===== config.mk =====
export PLATFORM = ihp-sg13g2
export DESIGN_NAME = matrix_8x8_scan
export DESIGN_NICKNAME = d
export VERILOG_FILES = /design/src/rtl/matrix_8x8_scan.sv
export SDC_FILE = /design/constraint.sdc
export NUM_CORES = 1
export LEC_CHECK = 0
export ABC_AREA = 1
export BUFFER_PORTS_ARGS = -buffer_cell sg13g2_buf_2
export CAP_MARGIN = 20
export CORE_ASPECT_RATIO = 0.6
export CORE_MARGIN = 25
export CORE_UTILIZATION = 67
export DETAILED_ROUTE_END_ITERATION = 10
export PLACE_DENSITY_LB_ADDON = 0.3
export SLEW_MARGIN = 10
export SYNTH_ARGS = -nofsm -noshare
export SYNTH_HDL_FRONTEND = slang
export SYNTH_SLANG_ARGS = --single-unit

===== constraint.sdc =====
create_clock -name CLK -period 10.8 [get_ports CLK]
set_input_delay 0.54 -clock CLK [delete_from_list [all_inputs] [get_ports CLK]]
set_output_delay 0.54 -clock CLK [all_outputs]
set_load 0.02 [all_outputs]

===== src/rtl/matrix_8x8_scan.sv =====
// matrix_8x8_scan: 8x8 key-matrix scanner with whole-frame debounce and press/release events.
// Define MATRIX_SCAN_SYNC_EN to pass rows through a two-flop synchronizer before sampling.
module matrix_8x8_scan #(
    parameter int SCAN_DIV = 16,
    parameter int SETTLE   = 8,
    parameter int DEBOUNCE = 4
) (
    input  logic        CLK,
    input  logic        RESET,
    input  logic        E,
    input  logic [7:0]  rows,
    output logic [7:0]  columns,
    output logic [63:0] state,
    output logic        frame_done,
    output logic        ev_valid,
    input  logic        ev_ready,
    output logic [5:0]  ev_key,
    output logic        ev_press
);
    localparam int SW = $clog2(SCAN_DIV);
    typedef enum logic {IDLE, PRESENT} fsm_t;
    fsm_t        fsm_q, fsm_d;
    logic [SW-1:0] step_q, step_d;
    logic [2:0]  col_q, col_d;
    logic        run_q;
    logic [7:0]  columns_q, columns_d;
    logic [63:0] raw_q, raw_d, prev_q, prev_d, state_q, state_d, diff_q, diff_d, frame;
    logic [3:0]  match_q, match_d;
    logic        frame_done_q, frame_done_d, ev_press_q, ev_press_d, tick, smp, accept;
    logic [5:0]  ev_key_q, ev_key_d;
    logic [7:0]  rows_s;
    logic [2:0]  smp_col;

    function automatic logic [5:0] lowest(input logic [63:0] v);
        lowest = '0;
        for (int i = 63; i >= 0; i--)
            if (v[i]) lowest = 6'(i);
    endfunction

    assign tick = E & run_q & (step_q == SW'(SETTLE));
`ifdef MATRIX_SCAN_SYNC_EN
    // The sample strobe and its column ride a pipeline matching the synchronizer depth.
    logic [7:0] sync1_q, sync2_q;
    logic [1:0] stb_q;
    logic [5:0] colp_q;
    always_ff @(posedge CLK or posedge RESET) begin
        if (RESET) begin
            sync1_q <= 8'hFF;
            sync2_q <= 8'hFF;
            stb_q   <= '0;
            colp_q  <= '0;
        end else begin
            sync1_q <= rows;
            sync2_q <= sync1_q;
            stb_q   <= E ? {stb_q[0], tick} : 2'b00;
            colp_q  <= {colp_q[2:0], col_q};
        end
    end
    assign rows_s  = sync2_q;
    assign smp     = E & stb_q[1];
    assign smp_col = colp_q[5:3];
`else
    assign rows_s  = rows;
    assign smp     = tick;
    assign smp_col = col_q;
`endif

    always_comb begin
        step_d = step_q;
        col_d  = col_q;
        if (!E) begin
            step_d = '0;
            col_d  = '0;
        end else if (run_q) begin
            step_d = (step_q == SW'(SCAN_DIV - 1)) ? '0 : step_q + 1'b1;
            col_d  = (step_q == SW'(SCAN_DIV - 1)) ? col_q + 3'd1 : col_q;
        end
        columns_d = E ? ~(8'b1 << col_d) : 8'hFF;
        frame = raw_q;
        frame[{smp_col, 3'b000} +: 8] = ~rows_s;
        raw_d        = !E ? '0 : smp ? frame : raw_q;
        frame_done_d = smp && smp_col == 3'd7;
        prev_d       = frame_done_d ? frame : prev_q;
        match_d      = !E ? '0 : !frame_done_d ? match_q : frame != prev_q ? 4'd1 :
                       match_q == 4'(DEBOUNCE) ? match_q : match_q + 4'd1;
        accept = frame_done_q && match_q == 4'(DEBOUNCE) && raw_q != state_q && fsm_q == IDLE;
        fsm_d      = fsm_q;
        state_d    = state_q;
        diff_d     = diff_q;
        ev_key_d   = ev_key_q;
        ev_press_d = ev_press_q;
        if (accept) begin
            state_d = raw_q;
            diff_d  = raw_q ^ state_q;
            fsm_d   = PRESENT;
        end else if (fsm_q == PRESENT && ev_ready) begin
            diff_d = diff_q & ~(64'd1 << ev_key_q);
            fsm_d  = diff_d == '0 ? IDLE : PRESENT;
        end
        if (fsm_d == PRESENT) begin
            ev_key_d   = lowest(diff_d);
            ev_press_d = state_d[ev_key_d];
        end
    end

    always_ff @(posedge CLK or posedge RESET) begin
        if (RESET) begin
            fsm_q        <= IDLE;
            step_q       <= '0;
            col_q        <= '0;
            run_q        <= 1'b0;
            columns_q    <= 8'hFF;
            raw_q        <= '0;
            prev_q       <= '0;
            state_q      <= '0;
            diff_q       <= '0;
            match_q      <= '0;
            frame_done_q <= 1'b0;
            ev_key_q     <= '0;
            ev_press_q   <= 1'b0;
        end else begin
            fsm_q        <= fsm_d;
            step_q       <= step_d;
            col_q        <= col_d;
            run_q        <= E;
            columns_q    <= columns_d;
            raw_q        <= raw_d;
            prev_q       <= prev_d;
            state_q      <= state_d;
            diff_q       <= diff_d;
            match_q      <= match_d;
            frame_done_q <= frame_done_d;
            ev_key_q     <= ev_key_d;
            ev_press_q   <= ev_press_d;
        end
    end

    assign columns    = columns_q;
    assign state      = state_q;
    assign frame_done = frame_done_q;
    assign ev_valid   = fsm_q == PRESENT;
    assign ev_key     = ev_key_q;
    assign ev_press   = ev_press_q;
endmodule


==> impl_metrics.csv, run 1 <==
group,metric,value,unit
die,ios,93,
setup_path,worstSetupPathType,"flip-flop to flip-flop",
setup_path,critical_path.max_fanout,8,
cells_and_area,num-nets-final,2416,
place,globalplace.congestion,0.709,
clock_tree,cts.clk_slew.worst_paths,30,ps
setup_path,critPathLaunchType,"flip-flop",
clock_tree,cts_setup_buffers,0,
logic_synthesis,muxShareOfSynthArea,0.0172,
logic_synthesis,ys_ff_latch,285,
die,die_h,219,µm
timing,period_minus_slack,5890,ps
clock_tree,cts_buffer_depth,3,
logic_synthesis,syn-num-nets,2282,
clock_tree,cts_tree,"built",
power,leakagePower,1000,nW
drt,routed_via_density,6.91,
logic_synthesis,synth_compound_area_frac,0.137,
setup_path,reg2regPathDepth,72,
die,tapCellCount,0,
timing,hold_viol,0,
place,post-place-cells,2357,
die,start_util,0.682,
drt,metal2_length,32300,µm
clock_tree,cts_sinks,285,
global_route,grt_pass1_wl,125000,µm
setup_path,arrival,6040,ps
logic_synthesis,synth.distinct_cells,38,
global_route,grt_overflow,0,
global_route,metal3_usage,0.302,
die,rows,44,
setup_path,worstPathRequired,10950,ps
setup_path,crit_family,"simple AND/OR/NAND/NOR gates",
global_route,grt_usage,0.153,
cells_and_area,diodes,0,
drt,routed-wl-metal3,46400,µm
global_route,use_metal4,0.00548,
place,dp_hpwl,72100,µm
timing,drv_fanout,0,
global_route,grt_pass1_vias,16400,
power,ir_drop,0.00242,V
power,total_power,3.09,mW
clock_tree,root_buffer,"buf_16",
logic_synthesis,synth_comb_area_leader,"simple AND/OR/NAND/NOR gates",
power,p_comb_frac,0.203,
setup_path,cp.depth,72,
hold_path,hp-class,"flip-flop to flip-flop",
drt,wl_metal4,5160,µm
die,die_area,0.0724,mm²
die,die-width,331,µm
cells_and_area,drive_above_1_share,0.131,
clock_tree,hold_buffers,0,
timing,hold-worst-slack,306,ps
setup_path,critical_path_buf_inv_count,13,
logic_synthesis,synthSimpleGateAreaFrac,0.252,
cells_and_area,layout_commonest_cell,"nand2_1",
global_route,gr-usage-metal2,0.283,
drt,routed_wl,87300,µm
clock_tree,insertion_delay,270,ps
logic_synthesis,ys_seq_area_frac,0.439,
power,powerDensity,90.5,mW/mm²
timing,post-route-period-util,0.545,
die,core,0.0466,mm²
logic_synthesis,synth_area,0.0318,mm²
flow_run,max_cap_violations,0,
setup_path,crit_path_max_incr_delay,260,ps
timing,tightest_slew,561,ps
timing,setup_viol,0,
timing,fin_skew,7.45,ps
setup_path,cp_common_cell,"nand2_2",
clock_tree,numCtsBuffers,45,
logic_synthesis,synth_flop_cell,"dfrbpq_1",
timing,fin_tns_setup,0,ps
clock_tree,cts_resized,0,
logic_synthesis,syn_inst,2270,
hold_path,hold_depth,2,
setup_path,endpoint_kind,"flip-flop",
logic_synthesis,avgSynthCellArea,14.0,µm²
outcome,status,"complete, no violations",
global_route,grt_max_degree,9,
drt,drtIter0Drc,1407,
global_route,top_usage_layer,"Metal3",
drt,firstDrtPassIters,5,
power,p_sw_frac,0.263,
clock_tree,htree_levels,3,
cells_and_area,final_cell_mix,"nand2_1, dfrbpq_1, o21ai_1",
power,clock_power_share,0.325,
power,intPower,2.28,mW
setup_path,crit_slowest_cell,"dfrbpq_1",
drt,wl_per_cell,36.3,µm
power,p_sw,0.813,mW
place,io_buffers,92,
global_route,antenna_found_initial,0,
timing,final-max-slew-violation-count,0,
drt,routed-via-count,16600,
cells_and_area,area_growth,7.36,%
power,p_seq_frac,0.471,
logic_synthesis,yosys.area_share.xor_xnor,0.0411,
timing,timing.max_slew.rel_slack,0.776,
cells_and_area,num-fill-cells,2086,
cells_and_area,finalNonFillerCells,2407,
timing,max_freq,170,MHz
drt,post-route-drc-count,0,
logic_synthesis,ys_warn_count,1,
drt,final_antenna_net_count,0,
timing,rsz0062_at_grt,"no",
per-stage QoR:
stage | instance area, µm² | worst slack, ps | util
2_1_floorplan | 31800 | 5240 | -
3_3_place_gp | 31900 | 5380 | 0.684
3_5_place_dp | 31900 | 5250 | 0.684
4_1_cts | 34100 | 5200 | 0.732
5_1_grt | 34100 | 4590 | 0.732
6_report | 34100 | 4910 | 0.732
worst paths after layout:
path	start	end	slack, ps
setup reg to reg	raw_q[16]	ev_press	4910
setup / recovery	raw_q[16]	ev_press	4910
max in group asynchronous	RESET	columns[0]	8620
hold / removal	step_q[2]	step_q[2]	310
min in group asynchronous	RESET	ev_press	670
hold reg to reg	step_q[2]	step_q[2]	310
Yosys cell counts (43+ instances only):
library cell	number	area, µm²
a21oi_1	104	943
a22oi_1	44	477
buf_1	111	806
dfrbpq_1	285	14000
inv_1	225	1220
nand2_1	348	2530
nand2_2	93	1010
nand2b_1	43	390
nand3_1	68	617
nor2_1	259	1880
o21ai_1	280	2540
xor2_1	65	943
tightest hold or removal path, stage by stage (launching register included):
cell	delay, ps
dfrbpq_1	190
o21ai_1	50
o21ai_1	40
cell families after synthesis:
family                    after synthesis
DFF                                   285
buffers and inverters                 447
xor gates and xnor gates               90
AOI/OAI and AO/OA                     457
and+or+nand+nor                       961
muxes                                  30
sequential cells by signal, summed over array words and instances, names as in the netlist:
| name | count |
|---|---|
| frame_done | 1 |
| columns | 8 |
| prev_q | 64 |
| raw_q | 64 |
| ev_press | 1 |
| state | 64 |
| ev_key | 6 |
| col_q | 3 |
| diff_q | 64 |
| run_q | 1 |
| ev_valid | 1 |
| step_q | 4 |
| match_q | 4 |
area by class of cell:
cell class,instances,area (µm²),area share
Multi-Input combinational cell,1538,14200,0.417
Sequential cell,285,14000,0.409
Clock buffer,50,2250,0.0658
Timing Repair Buffer,269,2120,0.0621
Inverter,265,1580,0.0463
power groups by stage:
stage                     registers (mW)  logic (mW)  clock network, mW
after floorplan                     1.48       0.419                  0
after global placement              1.46       0.571                  0
after detailed placement            1.46       0.583                  0
after CTS                           1.45       0.592              0.995
after global routing                1.46       0.659               1.03
final                               1.46       0.629               1.00
routing by layer:
layer   share of wire  up-vias
Metal4          0.059      142
Metal1              -     7741
Metal3           0.53     1040
Metal5          0.039        -
Metal2           0.37     7698
Note: power is estimated with default switching activity, not from simulation.
==> inputs of run 2 (changes only) <==
--- a/config.mk
+++ b/config.mk
@@ -10,7 +10,7 @@
 export CAP_MARGIN = 20
 export CORE_ASPECT_RATIO = 0.6
 export CORE_MARGIN = 25
-export CORE_UTILIZATION = 67
+export CORE_UTILIZATION = 56
 export DETAILED_ROUTE_END_ITERATION = 10
 export PLACE_DENSITY_LB_ADDON = 0.3
 export SLEW_MARGIN = 10
==> constraint.sdc (replaced) <==
create_clock -name CLK -period 5 [get_ports CLK]
set_input_delay 0.25 -clock CLK [delete_from_list [all_inputs] [get_ports CLK]]
set_output_delay 0.25 -clock CLK [all_outputs]
set_load 0.02 [all_outputs]
==> impl_metrics.csv, run 2 (synthesized netlist as in run 1, its figures left out) <==
group,metric,value,unit
die,tapCellCount,0,
drt,firstDrtPassIters,5,
drt,final_antenna_net_count,0,
setup_path,critPathLaunchType,"flip-flop",
timing,final-max-slew-violation-count,0,
timing,max_freq,208,MHz
die,rows,48,
clock_tree,root_buffer,"buf_16",
timing,tightest_slew,556,ps
timing,fin_skew,8.96,ps
setup_path,r2r_start,"state[38]",
timing,timing.max_slew.rel_slack,0.778,
drt,routed-via-count,16500,
hold_path,hp-class,"primary input to flip-flop",
clock_tree,cts_buffer_depth,3,
cells_and_area,num-fill-cells,2883,
cells_and_area,multi_input_area,0.0143,mm²
global_route,grt_overflow,0,
die,core,0.0557,mm²
setup_path,crit_slowest_cell,"nand2_1",
global_route,grt_usage,0.137,
setup_path,arrival,4970,ps
timing,fin_tns_setup,0,ps
place,dp_hpwl,75300,µm
setup_path,worstPathRequired,5160,ps
timing,setup_viol,0,
timing,post-route-period-util,0.963,
cells_and_area,num-nets-final,2462,
cells_and_area,post-route-util,0.621,
global_route,grt_max_degree,9,
clock_tree,cts_sinks,285,
clock_tree,insertion_delay,280,ps
die,die_area,0.0839,mm²
cells_and_area,stdcell_area,0.0346,mm²
timing,period_minus_slack,4810,ps
flow_run,max_cap_violations,0,
cells_and_area,drive_above_1_share,0.139,
global_route,grt_pass1_wl,128000,µm
clock_tree,htree_levels,3,
die,die_h,235,µm
setup_path,critical_path.max_fanout,8,
die,start_util,0.571,
drt,routed_via_density,6.73,
drt,wl_per_cell,36.8,µm
setup_path,crit_path_max_incr_delay,350,ps
cells_and_area,layout_commonest_cell,"nand2_1",
setup_path,critPathLaunch,"state[38]",
place,globalplace.congestion,0.626,
clock_tree,cts_tree,"built",
timing,drv_fanout,0,
drt,post-route-drc-count,0,
drt,routed_wl,90200,µm
die,die-width,358,µm
cells_and_area,final_cell_mix,"nand2_1, dfrbpq_1, o21ai_1",
cells_and_area,diodes,0,
setup_path,cp_common_cell,"nand2_1",
power,powerDensity,197,mW/mm²
place,placed_cell_area,0.0321,mm²
global_route,grt_pass1_vias,16400,
global_route,antenna_found_initial,0,
cells_and_area,register_area,0.0140,mm²
outcome,status,"complete, no violations",
timing,hold_viol,0,
clock_tree,cts.clk_slew.worst_paths,30,ps
hold_path,hp-start,"E",
power,ir_drop,0.00623,V
setup_path,endpoint_kind,"flip-flop",
power,leakagePower,1520,nW
cells_and_area,area_growth,8.78,%
clock_tree,numCtsBuffers,45,
clock_tree,hold_buffers,0,
drt,drtIter0Drc,1187,
die,ios,93,
place,io_buffers,92,
setup_path,worstSetupPathType,"flip-flop to flip-flop",
-- run 2: cell count changes in the layout (fill, tap and decap cells not counted), sizes merged --
cell,previous run,this run
buf,319,365
-- run 2: layout make-up --
class	count	area share
clock buffers	50	0.0650
inverters	265	0.0458
multi-input cells	1538	0.413
flip-flops and latches	285	0.404
repair buffers	315	0.0728
-- run 2: per-stage QoR --
step           power (mW)  worst slack, ps  std cells  hold slack [ps]
5_1_grt              6.95            -39.9       2453             58.1
3_5_place_dp         4.54              132       2381              295
4_1_cts              6.70             94.5       2431             61.7
3_3_place_gp         4.51              266       2381              290
2_1_floorplan        4.07             1210       2270              278
6_report             6.80              185       2453              113
-- run 2: repair_timing --
item | CTS | global route
setup buffers | 0 | 22
resized for setup | 0 | 17
hold endpoints to repair | 0 | 0
endpoints found under the setup margin | 0 | 1
-- run 2: worst paths after layout --
check	endpoint	slack, ps	cells after the start
setup reg to reg	ev_press	190	40
min in group asynchronous	state[16]	210	2
setup / recovery	ev_press	190	40
hold / removal	run_q	110	1
hold reg to reg	prev_q[29]	300	2
max in group asynchronous	match_q[3]	3280	8
-- run 2: worst max-delay path, delay by kind of cell, from the launching register on --
kind | cells | cell delay (ps)
buffers and inverters | 9 | 1610
DFF | 1 | 230
AOI/OAI and AO/OA | 3 | 340
and+or+nand+nor | 27 | 2310
xor gates and xnor gates | 1 | 160
-- run 2: where the power goes --
| group | switching, mW | internal, mW |
|---|---|---|
| logic | 1.04 | 0.436 |
| registers | 0.0475 | 3.10 |
| clock network | 0.741 | 1.44 |
| total | 1.83 | 4.97 |
-- run 2: routing by layer --
metal	up-vias	routed length, µm	share of wire	global-route usage
Metal2	7680	33900	0.38	0.250
Metal3	854	48200	0.53	0.272
Metal1	7827	-	-	-
Metal4	140	4330	0.048	0.00259
Metal5	-	3740	0.041	0.0179
==> inputs of run 3 (changes only) <==
--- a/config.mk
+++ b/config.mk
@@ -8,7 +8,7 @@
 export ABC_AREA = 1
 export BUFFER_PORTS_ARGS = -buffer_cell sg13g2_buf_2
 export CAP_MARGIN = 20
-export CORE_ASPECT_RATIO = 0.6
+export CORE_ASPECT_RATIO = 1.25
 export CORE_MARGIN = 25
 export CORE_UTILIZATION = 56
 export DETAILED_ROUTE_END_ITERATION = 10
==> impl_metrics.csv, run 3 (synthesized netlist as in run 1, its figures left out) <==
group,metric,value,unit
timing,hold_viol,0,
cells_and_area,final_cell_mix,"nand2_1, dfrbpq_1, o21ai_1",
setup_path,endpoint_kind,"flip-flop",
clock_tree,cts.clk_slew.worst_paths,30,ps
timing,drv_fanout,0,
power,powerDensity,190,mW/mm²
power,ir_drop,0.00389,V
setup_path,worstSetupPathType,"flip-flop to flip-flop",
drt,routed_wl,83600,µm
setup_path,crit_path_max_incr_delay,250,ps
cells_and_area,post-route-util,0.606,
setup_path,worstPathRequired,5200,ps
cells_and_area,num-nets-final,2436,
power,leakagePower,1570,nW
timing,fin_tns_setup,0,ps
place,dp_hpwl,70400,µm
timing,tightest_slew,497,ps
setup_path,cp_common_cell,"nand2_2",
timing,final-max-slew-violation-count,0,
die,tapCellCount,0,
drt,post-route-drc-count,0,
timing,max_freq,212,MHz
setup_path,critPathLaunchType,"flip-flop",
clock_tree,cts_sinks,285,
clock_tree,htree_levels,3,
clock_tree,hold_buffers,0,
setup_path,critical_path.max_fanout,8,
timing,period_minus_slack,4720,ps
timing,timing.max_slew.rel_slack,0.802,
clock_tree,root_buffer,"buf_8",
die,die_h,316,µm
die,ios,93,
hold_path,hp-class,"primary input to flip-flop",
global_route,grt_overflow,0,
drt,wl_per_cell,34.5,µm
outcome,status,"complete, no violations",
die,rows,70,
global_route,grt_pass1_wl,120000,µm
die,start_util,0.565,
global_route,grt_usage,0.130,
drt,routed-via-count,16900,
global_route,grt_pass1_vias,15800,
timing,post-route-period-util,0.945,
timing,fin_skew,12.6,ps
die,core,0.0563,mm²
global_route,grt_max_degree,9,
place,io_buffers,92,
cells_and_area,area_growth,7.28,%
place,globalplace.congestion,0.646,
cells_and_area,diodes,0,
drt,routed_via_density,6.96,
drt,firstDrtPassIters,5,
die,die-width,263,µm
clock_tree,cts_buffer_depth,3,
die,die_area,0.0832,mm²
cells_and_area,drive_above_1_share,0.133,
clock_tree,insertion_delay,320,ps
setup_path,arrival,4930,ps
global_route,antenna_found_initial,0,
timing,rsz0062_at_grt,"no",
drt,final_antenna_net_count,0,
flow_run,max_cap_violations,0,
clock_tree,numCtsBuffers,45,
timing,setup_viol,0,
clock_tree,cts_tree,"built",
cells_and_area,layout_commonest_cell,"nand2_1",
setup_path,crit_slowest_cell,"dfrbpq_1",
drt,drtIter0Drc,1795,
[run 3: changes by cell type in the layout (fill, tap and decap cells not counted), moves of 3 or more]
cell | previous run | this run
a21oi_1 | 101 | 104
a21oi_2 | 10 | 7
buf_1 | 211 | 191
buf_16 | 49 | 40
buf_2 | 101 | 97
buf_8 | 4 | 10
dfrbpq_1 | 282 | 285
dfrbpq_2 | 3 | 0
nor2_1 | 253 | 257
nor2_2 | 27 | 23
[run 3: path summary, 6_finish.rpt]
kind,from,to,slack (ps),cells past startpoint
min in group asynchronous,RESET,prev_q[44],200,2
max in group asynchronous,RESET,state[62],3300,8
min reg2reg,prev_q[29],prev_q[29],310,2
min,E,run_q,70,1
max,raw_q[56],ev_press,280,80
max reg2reg,raw_q[56],ev_press,280,80
[run 3: report_power, final]
part / internal (mW) / switching [mW] / total [mW]
Clock: 1.30 / 0.701 / 2.01
Sequential: 3.10 / 0.0503 / 3.15
Combinational: 0.406 / 0.923 / 1.33
[run 3: routing by layer]
| layer | routed length [µm] | track usage | vias to the layer above |
|---|---|---|---|
| Metal5 | 91 | 0 | - |
| Metal4 | 12300 | 0.0415 | 31 |
| Metal3 | 31000 | 0.169 | 1124 |
| Metal2 | 40200 | 0.333 | 7936 |
| Metal1 | - | - | 7792 |
[run 3: per-stage QoR]
stage | power [mW] | cell area [µm²] | std cells | hold slack, ps | worst slack, ps
2_1_floorplan | 4.07 | 31800 | 2270 | 278 | 1210
3_3_place_gp | 4.43 | 32000 | 2375 | 289 | 486
3_5_place_dp | 4.45 | 32000 | 2375 | 295 | 407
4_1_cts | 6.43 | 34100 | 2425 | 43.4 | 382
5_1_grt | 6.67 | 34100 | 2427 | 29.4 | 2.04
6_report | 6.48 | 34100 | 2427 | 72.9 | 275
[run 3: worst max-delay path: cells and delay by family (launching register included)]
family | cells | cell delay, ps
simple gates | 75 | 3520
buf+inv | 2 | 380
flops | 1 | 250
xor+xnor | 1 | 220
compound gates | 2 | 150
[run 3: cell type report]
type | instances | area (µm²)
inverter | 265 | 1580
sequential | 285 | 14000
multi-input combinational | 1538 | 14200
fill | 3006 | 22200
timing repair buffer | 289 | 2280
clock buffer | 50 | 2050
[run 3: timing repair]
item                       CTS  global route
setup buffers                0             2
setup endpoints to repair    0             1
gates resized for setup      0             2
